==> config.mk <==
export PLATFORM = ihp-sg13g2
export DESIGN_NAME = uart_mem_bridge_flat
export DESIGN_NICKNAME = d
export VERILOG_FILES = /design/src/rtl/uart_mem_bridge_pkg.sv /design/src/rtl/uart_mem_bridge_if.sv /design/src/rtl/uart_mem_bridge_serializer.sv /design/src/rtl/uart_mem_bridge.sv /design/src/flat_wrapper.sv
export SDC_FILE = /design/constraint.sdc
export NUM_CORES = 1
export LEC_CHECK = 0
export ABC_AREA = 1
export CORE_UTILIZATION = 50
export CTS_BUF_LIST = sg13g2_buf_16
export CTS_CLUSTER_SIZE = 5
export DETAILED_ROUTE_END_ITERATION = 8
export DONT_BUFFER_PORTS = 1
export PLACE_DENSITY = 0.82
export SYNTH_ARGS = -nofsm -noshare
export SYNTH_HDL_FRONTEND = slang
export SYNTH_SLANG_ARGS = --single-unit
==> constraint.sdc <==
create_clock -name clk -period 0.91 [get_ports clk]
set_input_delay 0.0455 -clock clk [delete_from_list [all_inputs] [get_ports clk]]
set_output_delay 0.0455 -clock clk [all_outputs]
set_load 0.05 [all_outputs]
==> src/rtl/uart_mem_bridge_pkg.sv <==
// uart_mem_bridge shared types and protocol constants.
// UART_MEM_BRIDGE_ACK_EN adds the RESP state for ACK/NAK replies.
package uart_mem_bridge_pkg;

    localparam int BIT_WIDTH = 32;
    localparam int ADDR_W    = 7;

    localparam logic [7:0] CMD_WRITE = 8'h57;
    localparam logic [7:0] CMD_READ  = 8'h52;
    localparam logic [7:0] ACK_BYTE  = 8'h06;
    localparam logic [7:0] NAK_BYTE  = 8'h15;

    typedef enum logic [2:0] {
        ST_IDLE,
        ST_ADDR,
        ST_DATA,
        ST_WRITE,
        ST_READ,
        ST_SEND
`ifdef UART_MEM_BRIDGE_ACK_EN
        ,
        ST_RESP
`endif
    } state_e;

endpackage

==> src/rtl/uart_mem_bridge_if.sv <==
// Bundle of UART byte streams and RAM UART-port signals.
// master = bridge side, slave = UART/RAM side.
interface uart_mem_bridge_if;
    import uart_mem_bridge_pkg::*;

    logic [7:0]           rx_data;
    logic                 rx_valid;
    logic [7:0]           tx_data;
    logic                 tx_valid;
    logic                 tx_ready;
    logic [ADDR_W-1:0]    ADDR_UART;
    logic [BIT_WIDTH-1:0] WRITE_UART;
    logic                 W_UART;
    logic [BIT_WIDTH-1:0] READ_UART;
    logic                 busy;

    modport master (
        input  rx_data, rx_valid, tx_ready, READ_UART,
        output tx_data, tx_valid, ADDR_UART, WRITE_UART,
        output W_UART, busy
    );

    modport slave (
        output rx_data, rx_valid, tx_ready, READ_UART,
        input  tx_data, tx_valid, ADDR_UART, WRITE_UART,
        input  W_UART, busy
    );

endinterface

==> src/rtl/uart_mem_bridge_serializer.sv <==
// word_serializer: loads a 32-bit word and emits it as four
// little-endian bytes over valid/ready, pulsing done on the last.
module word_serializer
    import uart_mem_bridge_pkg::*;
(
    input  logic                 clk,
    input  logic                 rst,
    input  logic                 load,
    input  logic [BIT_WIDTH-1:0] word,
    output logic [7:0]           byte_data,
    output logic                 valid,
    input  logic                 ready,
    output logic                 done
);

    logic [BIT_WIDTH-1:0] sreg;
    logic [1:0]           cnt;
    logic                 vld;

    // Shift register advances one byte per accepted handshake.
    always_ff @(posedge clk) begin
        if (rst) begin
            sreg <= '0;
            cnt  <= '0;
            vld  <= 1'b0;
        end else if (load) begin
            sreg <= word;
            cnt  <= '0;
            vld  <= 1'b1;
        end else if (vld && ready) begin
            sreg <= sreg >> 8;
            cnt  <= cnt + 2'd1;
            if (cnt == 2'd3) begin
                vld <= 1'b0;
            end
        end
    end

    assign byte_data = sreg[7:0];
    assign valid     = vld;
    assign done      = vld && ready && (cnt == 2'd3);

endmodule

==> src/rtl/uart_mem_bridge.sv <==
// uart_mem_bridge: byte-protocol bridge from UART to the RAM UART port.
// Define UART_MEM_BRIDGE_ACK_EN to reply ACK after writes, NAK on bad commands.
module uart_mem_bridge
    import uart_mem_bridge_pkg::*;
(
    input  logic              clk,
    input  logic              rst,
    uart_mem_bridge_if.master bus
);

    state_e               state_q;
    state_e               state_d;
    logic [ADDR_W-1:0]    addr_q;
    logic [BIT_WIDTH-1:0] wdata_q;
    logic [1:0]           cnt_q;
    logic                 wr_cmd_q;
    logic                 cmd_known;

    logic                 ser_load;
    logic [7:0]           ser_byte;
    logic                 ser_valid;
    logic                 ser_done;

`ifdef UART_MEM_BRIDGE_ACK_EN
    logic                 nak_q;
`endif

    assign cmd_known = (bus.rx_data == CMD_WRITE) ||
                       (bus.rx_data == CMD_READ);

    // Protocol state register.
    always_ff @(posedge clk) begin
        if (rst) begin
            state_q <= ST_IDLE;
        end else begin
            state_q <= state_d;
        end
    end

    // Command, address and little-endian data capture.
    always_ff @(posedge clk) begin
        if (rst) begin
            addr_q   <= '0;
            wdata_q  <= '0;
            cnt_q    <= '0;
            wr_cmd_q <= 1'b0;
`ifdef UART_MEM_BRIDGE_ACK_EN
            nak_q    <= 1'b0;
`endif
        end else begin
            case (state_q)
                ST_IDLE: begin
                    if (bus.rx_valid) begin
                        wr_cmd_q <= (bus.rx_data == CMD_WRITE);
`ifdef UART_MEM_BRIDGE_ACK_EN
                        nak_q    <= !cmd_known;
`endif
                    end
                end
                ST_ADDR: begin
                    if (bus.rx_valid) begin
                        addr_q <= bus.rx_data[ADDR_W-1:0];
                        cnt_q  <= '0;
                    end
                end
                ST_DATA: begin
                    if (bus.rx_valid) begin
                        wdata_q <= {bus.rx_data, wdata_q[BIT_WIDTH-1:8]};
                        cnt_q   <= cnt_q + 2'd1;
                    end
                end
`ifdef UART_MEM_BRIDGE_ACK_EN
                ST_WRITE: begin
                    nak_q <= 1'b0;
                end
`endif
                default: begin
                end
            endcase
        end
    end

    // Next-state decode; bytes outside IDLE/ADDR/DATA are dropped.
    always_comb begin
        state_d  = state_q;
        ser_load = 1'b0;
        case (state_q)
            ST_IDLE: begin
                if (bus.rx_valid) begin
                    if (cmd_known) begin
                        state_d = ST_ADDR;
                    end else begin
`ifdef UART_MEM_BRIDGE_ACK_EN
                        state_d = ST_RESP;
`else
                        state_d = ST_IDLE;
`endif
                    end
                end
            end
            ST_ADDR: begin
                if (bus.rx_valid) begin
                    state_d = wr_cmd_q ? ST_DATA : ST_READ;
                end
            end
            ST_DATA: begin
                if (bus.rx_valid && (cnt_q == 2'd3)) begin
                    state_d = ST_WRITE;
                end
            end
            ST_WRITE: begin
`ifdef UART_MEM_BRIDGE_ACK_EN
                state_d = ST_RESP;
`else
                state_d = ST_IDLE;
`endif
            end
            ST_READ: begin
                ser_load = 1'b1;
                state_d  = ST_SEND;
            end
            ST_SEND: begin
                if (ser_done) begin
                    state_d = ST_IDLE;
                end
            end
`ifdef UART_MEM_BRIDGE_ACK_EN
            ST_RESP: begin
                if (bus.tx_ready) begin
                    state_d = ST_IDLE;
                end
            end
`endif
            default: begin
                state_d = ST_IDLE;
            end
        endcase
    end

    word_serializer u_ser (
        .clk       (clk),
        .rst       (rst),
        .load      (ser_load),
        .word      (bus.READ_UART),
        .byte_data (ser_byte),
        .valid     (ser_valid),
        .ready     (bus.tx_ready),
        .done      (ser_done)
    );

    assign bus.ADDR_UART  = addr_q;
    assign bus.WRITE_UART = wdata_q;
    assign bus.W_UART     = (state_q == ST_WRITE);
    assign bus.busy       = (state_q != ST_IDLE);

`ifdef UART_MEM_BRIDGE_ACK_EN
    assign bus.tx_valid = ser_valid || (state_q == ST_RESP);
    assign bus.tx_data  = (state_q == ST_RESP) ?
                          (nak_q ? NAK_BYTE : ACK_BYTE) : ser_byte;
`else
    assign bus.tx_valid = ser_valid;
    assign bus.tx_data  = ser_byte;
`endif

endmodule

==> src/flat_wrapper.sv <==
// flat-port wrapper written by rule: the top's interface ports become plain ports
module uart_mem_bridge_flat import uart_mem_bridge_pkg::*;
  (clk, rst, bus_rx_data, bus_rx_valid, bus_tx_ready, bus_READ_UART, bus_tx_data, bus_tx_valid, bus_ADDR_UART, bus_WRITE_UART, bus_W_UART, bus_busy);
  uart_mem_bridge_if bus_i ();
  input  logic clk;
  input  logic rst;
  input wire logic [$bits(bus_i.rx_data)-1:0] bus_rx_data;
  input wire logic [$bits(bus_i.rx_valid)-1:0] bus_rx_valid;
  input wire logic [$bits(bus_i.tx_ready)-1:0] bus_tx_ready;
  input wire logic [$bits(bus_i.READ_UART)-1:0] bus_READ_UART;
  output wire logic [$bits(bus_i.tx_data)-1:0] bus_tx_data;
  output wire logic [$bits(bus_i.tx_valid)-1:0] bus_tx_valid;
  output wire logic [$bits(bus_i.ADDR_UART)-1:0] bus_ADDR_UART;
  output wire logic [$bits(bus_i.WRITE_UART)-1:0] bus_WRITE_UART;
  output wire logic [$bits(bus_i.W_UART)-1:0] bus_W_UART;
  output wire logic [$bits(bus_i.busy)-1:0] bus_busy;
  assign bus_i.rx_data = bus_rx_data;
  assign bus_i.rx_valid = bus_rx_valid;
  assign bus_i.tx_ready = bus_tx_ready;
  assign bus_i.READ_UART = bus_READ_UART;
  assign bus_tx_data = bus_i.tx_data;
  assign bus_tx_valid = bus_i.tx_valid;
  assign bus_ADDR_UART = bus_i.ADDR_UART;
  assign bus_WRITE_UART = bus_i.WRITE_UART;
  assign bus_W_UART = bus_i.W_UART;
  assign bus_busy = bus_i.busy;
  uart_mem_bridge u_core (.clk(clk), .rst(rst), .bus(bus_i));
endmodule
==> flow_metrics.env, run 1 <==
export IMPL_outcome="finished, violations left"
export IMPL_failed_checks="negative hold slack, max-fanout violations, negative setup slack"
export IMPL_place_area_mm2=0.00802
export IMPL_io_pins=94
export IMPL_fin_crit_ps=1100
export IMPL_ys_seq_area_share_pct=58.6
export IMPL_dp_hpwl_um=10700
export IMPL_tapCellCount=0
export IMPL_coreArea_mm2=0.0131
export IMPL_holdWs_ps=-111
export IMPL_crit_arrival_ps=1170
export IMPL_cp_end_kind="register"
export IMPL_layout_setup_ws_ps=-193
export IMPL_critPathBufInv=3
export IMPL_cp_required_ps=980
export IMPL_grt_max_degree=24
export IMPL_period_share_pct=121
export IMPL_path_class="reg -> reg"
export IMPL_syn_inst=397
export IMPL_cts_root_buf="buf_16"
export IMPL_htree_levels=4
export IMPL_clock_sinks=80
export IMPL_fmax_ghz=0.907
export IMPL_routedWlPerCell_um=28.5
export IMPL_syn_area_mm2=0.00669
export IMPL_finalCoreUtilization_pct=75.3
export IMPL_cp_slowest_stage_delay_ps=200
export IMPL_hold_path_class="in -> reg"
export IMPL_finClkSkew_ps=4.82
export IMPL_cts_buffers=17
export IMPL_grt_pass1_wl_um=24400
export IMPL_setup_viol=72
export IMPL_cap_viol_max_count=0
export IMPL_wirelength_um=17900
export IMPL_hold_buffers=22
export IMPL_clkTransAtPathRegs_ps=30
export IMPL_drt_iter0_markers=374
export IMPL_syn_to_final_growth_pct=47.0
export IMPL_grt_pass1_vias=3489
export IMPL_clk_latency_ps=210
export IMPL_p_leak_nw=297
export IMPL_dp_slack_ps=-70.0
export IMPL_critPathLaunchType="register"
export IMPL_place_inst=554
export IMPL_critical_path_top_delay_family="simple AND/OR/NAND/NOR gates"
export IMPL_ant_nets=0
export IMPL_rsz0062_at_grt="yes"
export IMPL_final_nets=660
export IMPL_final_hold_viol_count=22
export IMPL_design_area_mm2=0.00983
export IMPL_vias=3819
export IMPL_row_count=30
export IMPL_die_y_um=151
export IMPL_crit_fanout=3
export IMPL_yosysWarnings=1
export IMPL_die_w_um=151
export IMPL_total_power_w=0.0106
export IMPL_place_congestion=0.504
export IMPL_post_layout_nonfiller_instances=629
export IMPL_via_per_inst=6.07
export IMPL_port_buffers=0
export IMPL_ys_ff_latch=80
export IMPL_cts_tree="built"
export IMPL_grt_overflow_total=0
export IMPL_grt_usage_pct=9.68
export IMPL_first_pass_iters=5
export IMPL_drv_fanout=1
export IMPL_ys_types=23
export IMPL_antenna_found_initial=0
export IMPL_powerDensity_mw_per_mm2=1080
export IMPL_initial_core_util_pct=51.2
export IMPL_drc=0
export IMPL_critPathMostFrequentCell="buf_1"
export IMPL_drive_above_1_share_pct=16.2
export IMPL_worst_pin_slew_ps=259
export IMPL_antennaDiodeCount=0
export IMPL_die_area_mm2=0.0227
export IMPL_path_cells="nor2_2 -> buf_2 -> nand3_1 -> buf_1 -> buf_1 -> and2_1 -> nor3_1"
export IMPL_ir_drop_uv=15000
export IMPL_syn_area_per_cell_um2=16.9
export IMPL_slew_headroom_pct=89.7
export IMPL_slew_viol_final=0
export IMPL_cp_slowest_cell="dfrbpq_2"
export IMPL_cts_path_max_buffers=2
==> final cells by class <==
| cell class | instances | area (µm²) |
|---|---|---|
| flip-flops and latches | 80 | 3930 |
| fillers | 495 | 3230 |
| multi-input cells | 248 | 2340 |
| repair buffers | 155 | 1910 |
| clock buffers | 17 | 771 |
| tie cells | 80 | 581 |
| inverters | 34 | 223 |
| clock inverters | 15 | 81.6 |
==> power breakdown <==
group,internal (W),switching [W]
clock,0.00274,0.00126
sequential,0.00511,0.000114
combinational,0.000523,0.000867
total,0.00838,0.00224
==> worst paths after layout <==
path / start / end / slack, ps / cells past startpoint
setup reg to reg: u_core.state_q[2] / u_core.cnt_q[1] / -190 / 7
setup / recovery: u_core.state_q[2] / u_core.cnt_q[1] / -190 / 7
hold reg to reg: u_core.u_ser.sreg[26] / u_core.u_ser.sreg[18] / 300 / 2
hold / removal: rst / u_core.u_ser.sreg[24] / -110 / 1
==> worst register-to-register path, stage delays in order, from the launching register on <==
cell and delay, ps:
dfrbpq_2 200, nor2_2 90, buf_2 120, nand3_1 150, buf_1 120, buf_1 80
and2_1 90, nor3_1 120
==> layer usage <==
layer / GRT usage, % / vias up / wire length [µm]
Metal2: 27.6 / 1793 / 9760
Metal3: 12.8 / 242 / 6780
Metal5: 0 / - / 3
Metal1: - / 1782 / -
Metal4: 0.0611 / 2 / 1350
==> sequential cells by signal, summed over array words and instances, names as in the netlist <==
name,flops
u_core.bus.WRITE_UART,32
u_core.u_ser.sreg,32
u_core.bus.ADDR_UART,7
u_core.state_q,3
u_core.cnt_q,2
u_core.u_ser.cnt,2
u_core.u_ser.valid,1
u_core.wr_cmd_q,1
==> Yosys cell counts <==
| master | number | area [µm²] |
|---|---|---|
| a21oi_1 | 87 | 789 |
| dfrbpq_1 | 80 | 3920 |
| o21ai_1 | 65 | 590 |
| nand2_1 | 44 | 319 |
| inv_1 | 29 | 158 |
| buf_1 | 15 | 109 |
| buf_2 | 12 | 109 |
| nor2_1 | 12 | 87.1 |
| a21o_1 | 10 | 127 |
| a22oi_1 | 9 | 97.6 |
| nor3_1 | 6 | 54.4 |
| buf_4 | 4 | 58.1 |
| buf_8 | 3 | 70.8 |
| inv_4 | 3 | 32.7 |
| nand2b_1 | 3 | 27.2 |
| nand3_1 | 3 | 27.2 |
| nor2_2 | 3 | 32.7 |
| inv_2 | 2 | 14.5 |
| nand2_2 | 2 | 21.8 |
| nor2b_1 | 2 | 18.1 |
| and2_1 | 1 | 9.07 |
| nor4_1 | 1 | 10.9 |
| tiehi | 1 | 7.26 |
==> cells by family after synthesis <==
group	count (synthesis)	synth area share, %
buffers and inverters	68	8.25
DFF	80	58.6
other	1	0.108
and+or+nand+nor	77	9.09
AOI/OAI and AO/OA	171	24.0
==> cell usage in the layout, fill, tap and decap left out <==
cell type      instances
and2_1                 1
a21oi_2                8
nor3_1                 3
inv_4                  4
buf_8                 21
dlygate4sd3_1         22
nor2_1                 9
a21o_1                10
dfrbpq_1              76
nand3_1                3
dfrbpq_2               4
buf_16                22
nor4_2                 1
buf_1                 91
nor2_2                 6
nand2_1               32
inv_2                  2
nor2b_1                2
nor3_2                 3
a22oi_1                9
nand2_2               14
tiehi                 80
inv_8                  1
inv_1                 42
buf_4                  4
a21oi_1               79
o21ai_1               65
buf_2                 12
nand2b_1               3
==> stage by stage <==
| stage | TNS (ps) | hold slack [ps] |
|---|---|---|
| 3_5_place_dp | -2200 | 112 |
| 2_1_floorplan | -50.6 | 157 |
| 6_report | -4800 | -111 |
| 4_1_cts | -98.6 | -121 |
| 5_1_grt | -8060 | -113 |
| 3_3_place_gp | -338 | 111 |
==> timing repair <==
item / in CTS / in global routing
gates cloned: 0 / 0
pin swaps: 5 / 24
setup endpoints to repair: 67 / 78
setup buffers: 10 / 12
gates resized for setup: 21 / 50
hold endpoints to repair: 50 / 22
(Power assumes the default switching activity.)
==> run 2: changes to the inputs <==
CORE_MARGIN = 20   (was default)
==> run 2 against run 1 <==
The run still ends with negative hold slack, max-fanout violations, negative setup slack unresolved. Die area grew 6.7%. First-iteration DRC count down 23%. Register-to-register slack is essentially flat. Critical path type unchanged. Power is 0.61% lower. Combinational power about the same. Global-route usage decreased by 0.97 points. Non-clock buffer count is 2 higher. Cell count up 0.32%. Clock power is 2% lower. Fmax fell by 0.29%. Sequential power is essentially flat.
==> flow_metrics.env, run 2 (same netlist as run 1, synthesis figures left out) <==
export IMPL_crit_arrival_ps=1200
export IMPL_cts_root_buf="buf_16"
export IMPL_syn_to_final_growth_pct=46.7
export IMPL_worst_pin_slew_ps=435
export IMPL_drv_fanout=2
export IMPL_grt_pass1_vias=3485
export IMPL_grt_usage_pct=8.71
export IMPL_tapCellCount=0
export IMPL_antenna_found_initial=0
export IMPL_routedWlPerCell_um=26.6
export IMPL_fin_crit_ps=1110
export IMPL_switching_power_w=0.00216
export IMPL_die_y_um=156
export IMPL_io_pins=94
export IMPL_via_per_inst=5.87
export IMPL_wirelength_um=16800
export IMPL_vias=3703
export IMPL_place_inst=553
export IMPL_seq_power_share_pct=49.5
export IMPL_p_comb_share_pct=13.1
export IMPL_clk_latency_ps=220
export IMPL_clkTransAtPathRegs_ps=30
export IMPL_final_hold_viol_count=3
export IMPL_finalCoreUtilization_pct=77.7
export IMPL_finClkSkew_ps=13.3
export IMPL_cap_viol_max_count=0
export IMPL_ant_nets=0
export IMPL_antennaDiodeCount=0
export IMPL_path_class="reg -> reg"
export IMPL_ir_drop_uv=19500
export IMPL_post_layout_nonfiller_instances=631
export IMPL_crit_fanout=4
export IMPL_period_share_pct=122
export IMPL_grt_pass1_wl_um=23400
export IMPL_fmax_ghz=0.904
export IMPL_cp_end_kind="register"
export IMPL_drive_above_1_share_pct=13.6
export IMPL_die_area_mm2=0.0242
export IMPL_htree_levels=4
export IMPL_grt_max_degree=24
export IMPL_outcome="finished, violations left"
export IMPL_cts_buffers=17
export IMPL_dp_hpwl_um=10900
export IMPL_slew_viol_final=0
export IMPL_die_w_um=156
export IMPL_final_nets=662
export IMPL_cp_required_ps=1000
export IMPL_clock_sinks=80
export IMPL_layout_common_cells="buf_1 (89), a21oi_1 (85), tiehi (80), dfrbpq_1 (76), o21ai_1 (65)"
export IMPL_hold_path_class="in -> reg"
export IMPL_failed_checks="negative hold slack, max-fanout violations, negative setup slack"
export IMPL_cts_tree="built"
export IMPL_port_buffers=0
export IMPL_layout_setup_ws_ps=-196
export IMPL_place_congestion=0.508
export IMPL_holdWs_ps=-21.0
export IMPL_grt_overflow_total=0
export IMPL_initial_core_util_pct=53.0
export IMPL_coreArea_mm2=0.0126
export IMPL_tns_ps=-6560
export IMPL_setup_viol=78
export IMPL_critPathLaunchType="register"
export IMPL_first_pass_iters=4
export IMPL_layout_commonest_cell="buf_1"
export IMPL_p_leak_nw=271
export IMPL_row_count=29
export IMPL_rrSetupSlack_ps=-200
export IMPL_rsz0062_at_grt="yes"
export IMPL_switching_share_pct=20.5
export IMPL_powerDensity_mw_per_mm2=1080
export IMPL_clockPowerShare_pct=37.4
export IMPL_drc=0
export IMPL_power_internal_w=0.00839
export IMPL_drt_iter0_markers=288
export IMPL_slew_headroom_pct=82.6
export IMPL_cts_path_max_buffers=2
## run 2: power by group through the flow
| stage | Combinational (W) | Sequential, W | Clock, W |
|---|---|---|---|
| floorplan | 0.000507 | 0.00547 | 0 |
| global placement | 0.00101 | 0.00523 | 0 |
| detailed placement | 0.00104 | 0.00525 | 0 |
| CTS | 0.00118 | 0.00521 | 0.00396 |
| global route | 0.00148 | 0.00524 | 0.00411 |
| finish | 0.00139 | 0.00522 | 0.00394 |
## run 2: worst paths after layout
path | start | end | depth (start not counted)
setup / recovery | u_core.state_q[0] | u_core.state_q[0] | 8
hold / removal | bus_READ_UART[25] | u_core.u_ser.sreg[25] | 2
setup reg to reg | u_core.state_q[0] | u_core.state_q[0] | 8
hold reg to reg | u_core.u_ser.sreg[14] | u_core.u_ser.sreg[6] | 2
## run 2: layout make-up
type	instances	area, µm²
inverters	34	225
flip-flops and latches	80	3930
repair buffers	157	1940
clock inverters	15	81.6
multi-input cells	248	2290
tie cells	80	581
fillers	466	2810
clock buffers	17	771
## run 2: critical path: stages, from the launching register on
cell and delay (ps):
dfrbpq_2 210, nor2_2 110, buf_2 120, buf_8 80, nand3_1 130, nand2_2 90
buf_1 90, a21oi_1 60, nor2b_1 100
## run 2: stage by stage
stage / instance area, µm² / setup slack, ps / total power (W)
finish: 9820 / -196 / 0.0106
global route: 9820 / -257 / 0.0108
CTS: 9360 / -73.3 / 0.0104
detailed placement: 7950 / -123 / 0.00629
global placement: 7950 / -28.3 / 0.00625
floorplan: 7270 / -23.2 / 0.00597
## run 2: per-layer routing
layer / GRT usage, % / wire, µm / vias up
Metal2: 24.4 / 9330 / 1690
Metal5: 0 / 21 / -
Metal1: - / - / 1788
Metal4: 0 / 1240 / 4
Metal3: 12.0 / 6190 / 221
## run 2: what timing repair did
item                                   in CTS  in global routing
gates resized for setup                    21                 34
pin swaps                                   8                 17
hold buffers                               22                  7
setup buffers                               9                 10
endpoints found under the hold margin      50                 22
setup endpoints to repair                  79                 82
==> run 3: changes to the inputs <==
ABC_CLOCK_PERIOD_IN_PS = 910   (was default)
SETUP_SLACK_MARGIN = 0.1   (was default)
==> run 3 against run 2 <==
The run still ends with negative hold slack, max-fanout violations, negative setup slack unresolved. Final area grew 6.2%. Cell count grew 0.95%. Global-route usage grew 0.77 points. Sequential cell count is the same. Combinational power grew 15%. Clock skew shrank 7.0 ps. Critical path type unchanged. Critical endpoint is now u_core.cnt_q[1]. Largest power group unchanged.
==> flow_metrics.env, run 3 (same netlist as run 1, synthesis figures left out) <==
export IMPL_outcome="finished, violations left"
export IMPL_failed_checks="negative hold slack, max-fanout violations, negative setup slack"
export IMPL_startpoint="u_core.state_q[0]"
export IMPL_timing_rr_start="u_core.state_q[0]"
export IMPL_grt_overflow_total=0
export IMPL_wl_metal2_um=10800
export IMPL_finClkSkew_ps=6.30
export IMPL_critPathLaunchType="register"
export IMPL_setup_viol=80
export IMPL_antenna_found_initial=0
export IMPL_r2r_cells=8
export IMPL_grt_max_degree=24
export IMPL_wl_metal4_um=2410
export IMPL_path_class="reg -> reg"
export IMPL_place_inst=545
export IMPL_dp_hpwl_um=10700
export IMPL_period_share_pct=123
export IMPL_slew_viol_final=0
export IMPL_worst_pin_slew_ps=294
export IMPL_first_pass_iters=5
export IMPL_wirelength_um=20800
export IMPL_slew_headroom_pct=88.3
export IMPL_holdWs_ps=-117
export IMPL_tapCellCount=0
export IMPL_drive_above_1_share_pct=22.9
export IMPL_routedWlPerCell_um=32.7
export IMPL_initial_core_util_pct=53.0
export IMPL_syn_to_final_growth_pct=55.8
export IMPL_coreArea_mm2=0.0126
export IMPL_rrSetupSlack_ps=-200
export IMPL_crit_fanout=4
export IMPL_clk_latency_ps=220
export IMPL_cts_tree="built"
export IMPL_ant_nets=0
export IMPL_hold_path_class="in -> reg"
export IMPL_wl_metal3_um=7510
export IMPL_total_power_w=0.0108
export IMPL_ir_drop_uv=9760
export IMPL_layout_common_cells="buf_1 (94), tiehi (80), dfrbpq_1 (76), o21ai_1 (65), a21oi_1 (52)"
export IMPL_fin_crit_ps=1110
export IMPL_drc=0
export IMPL_grt_pass1_wl_um=25100
export IMPL_drt_iter0_markers=442
export IMPL_drv_fanout=1
export IMPL_p_leak_nw=256
export IMPL_powerDensity_mw_per_mm2=1040
export IMPL_die_y_um=156
export IMPL_cts_path_max_buffers=2
export IMPL_grt_pass1_vias=3482
export IMPL_fmax_ghz=0.897
export IMPL_clock_sinks=80
export IMPL_row_count=29
export IMPL_cts_buffers=17
export IMPL_antennaDiodeCount=0
export IMPL_die_area_mm2=0.0242
export IMPL_place_congestion=0.504
export IMPL_via_per_inst=6.50
export IMPL_endpoint="u_core.cnt_q[1]"
export IMPL_clkTransAtPathRegs_ps=30
export IMPL_final_nets=671
export IMPL_cp_end_kind="register"
export IMPL_cts_root_buf="buf_16"
export IMPL_final_hold_viol_count=22
export IMPL_hold_buffers=22
export IMPL_timing_rr_end="u_core.cnt_q[1]"
export IMPL_cp_required_ps=1000
export IMPL_cap_viol_max_count=0
export IMPL_htree_levels=4
export IMPL_post_layout_nonfiller_instances=637
export IMPL_layout_setup_ws_ps=-205
export IMPL_vias=4143
export IMPL_die_w_um=156
export IMPL_port_buffers=0
export IMPL_rsz0062_at_grt="yes"
export IMPL_layout_commonest_cell="buf_1"
export IMPL_crit_arrival_ps=1200
export IMPL_grt_usage_pct=9.48
export IMPL_io_pins=94
[run 3: cell count changes in the layout (fill, tap and decap cells not counted), moves of 8 or more]
cell,delta
a21oi_1,-33
a21oi_2,+33
buf_16,+13
nand2_1,-12
nand2_2,+12
buf_2,+9
buf_8,-8
[run 3: where the power goes]
group,internal (W),switching (W)
clock,0.00273,0.00125
combinational,0.000644,0.000958
sequential,0.00511,0.000130
[run 3: metrics by stage]
step	worst slack [ps]	TNS [ps]	instance area (µm²)	hold slack [ps]	util, %
detailed placement	-58.5	-876	7890	114	62.5
global placement	-11.7	-11.7	7890	111	62.5
floorplan	-21.8	-93.3	7430	157	-
global route	-246	-11170	10400	-129	82.5
finish	-205	-8350	10400	-117	82.5
CTS	-57.8	-1060	9610	-123	76.1
[run 3: critical path: stages, from the launching register on]
cell	delay, ps
dfrbpq_2	210
nor2_2	110
buf_2	130
nand3_1	120
buf_1	110
buf_1	70
buf_1	70
and2_1	90
nor3_2	80
[run 3: repair_timing]
item / CTS / global route
pin swaps: 23 / 26
resized for setup: 52 / 79
setup endpoints to repair: 82 / 82
setup buffers: 20 / 21
hold endpoints to repair: 51 / 22
[run 3: worst min path at each step]
stage / from / endpoint / cells past startpoint
after global routing: rst / u_core.u_ser.sreg[16] / 1
after global placement: rst / u_core.u_ser.sreg[17] / 1
final: rst / u_core.u_ser.sreg[16] / 1
after detailed placement: rst / u_core.u_ser.sreg[16] / 1
after CTS: rst / u_core.u_ser.sreg[16] / 1
after floorplan: bus_rx_data[1] / u_core.bus.WRITE_UART[25] / 2
[run 3: final cells by class]
class                   instances  area [µm²]
fillers                       373        2210
inverters                      34         247
clock buffers                  17         771
multi-input cells             248        2530
clock inverters                12        65.3
repair buffers                166        2300
tie cells                      80         581
flip-flops and latches         80        3930
[run 3: layer usage]
metal	global-route usage [%]	part of all wire, %
Metal4	1.03	12
Metal3	11.7	36
Metal2	27.3	52
Metal5	0	0.38
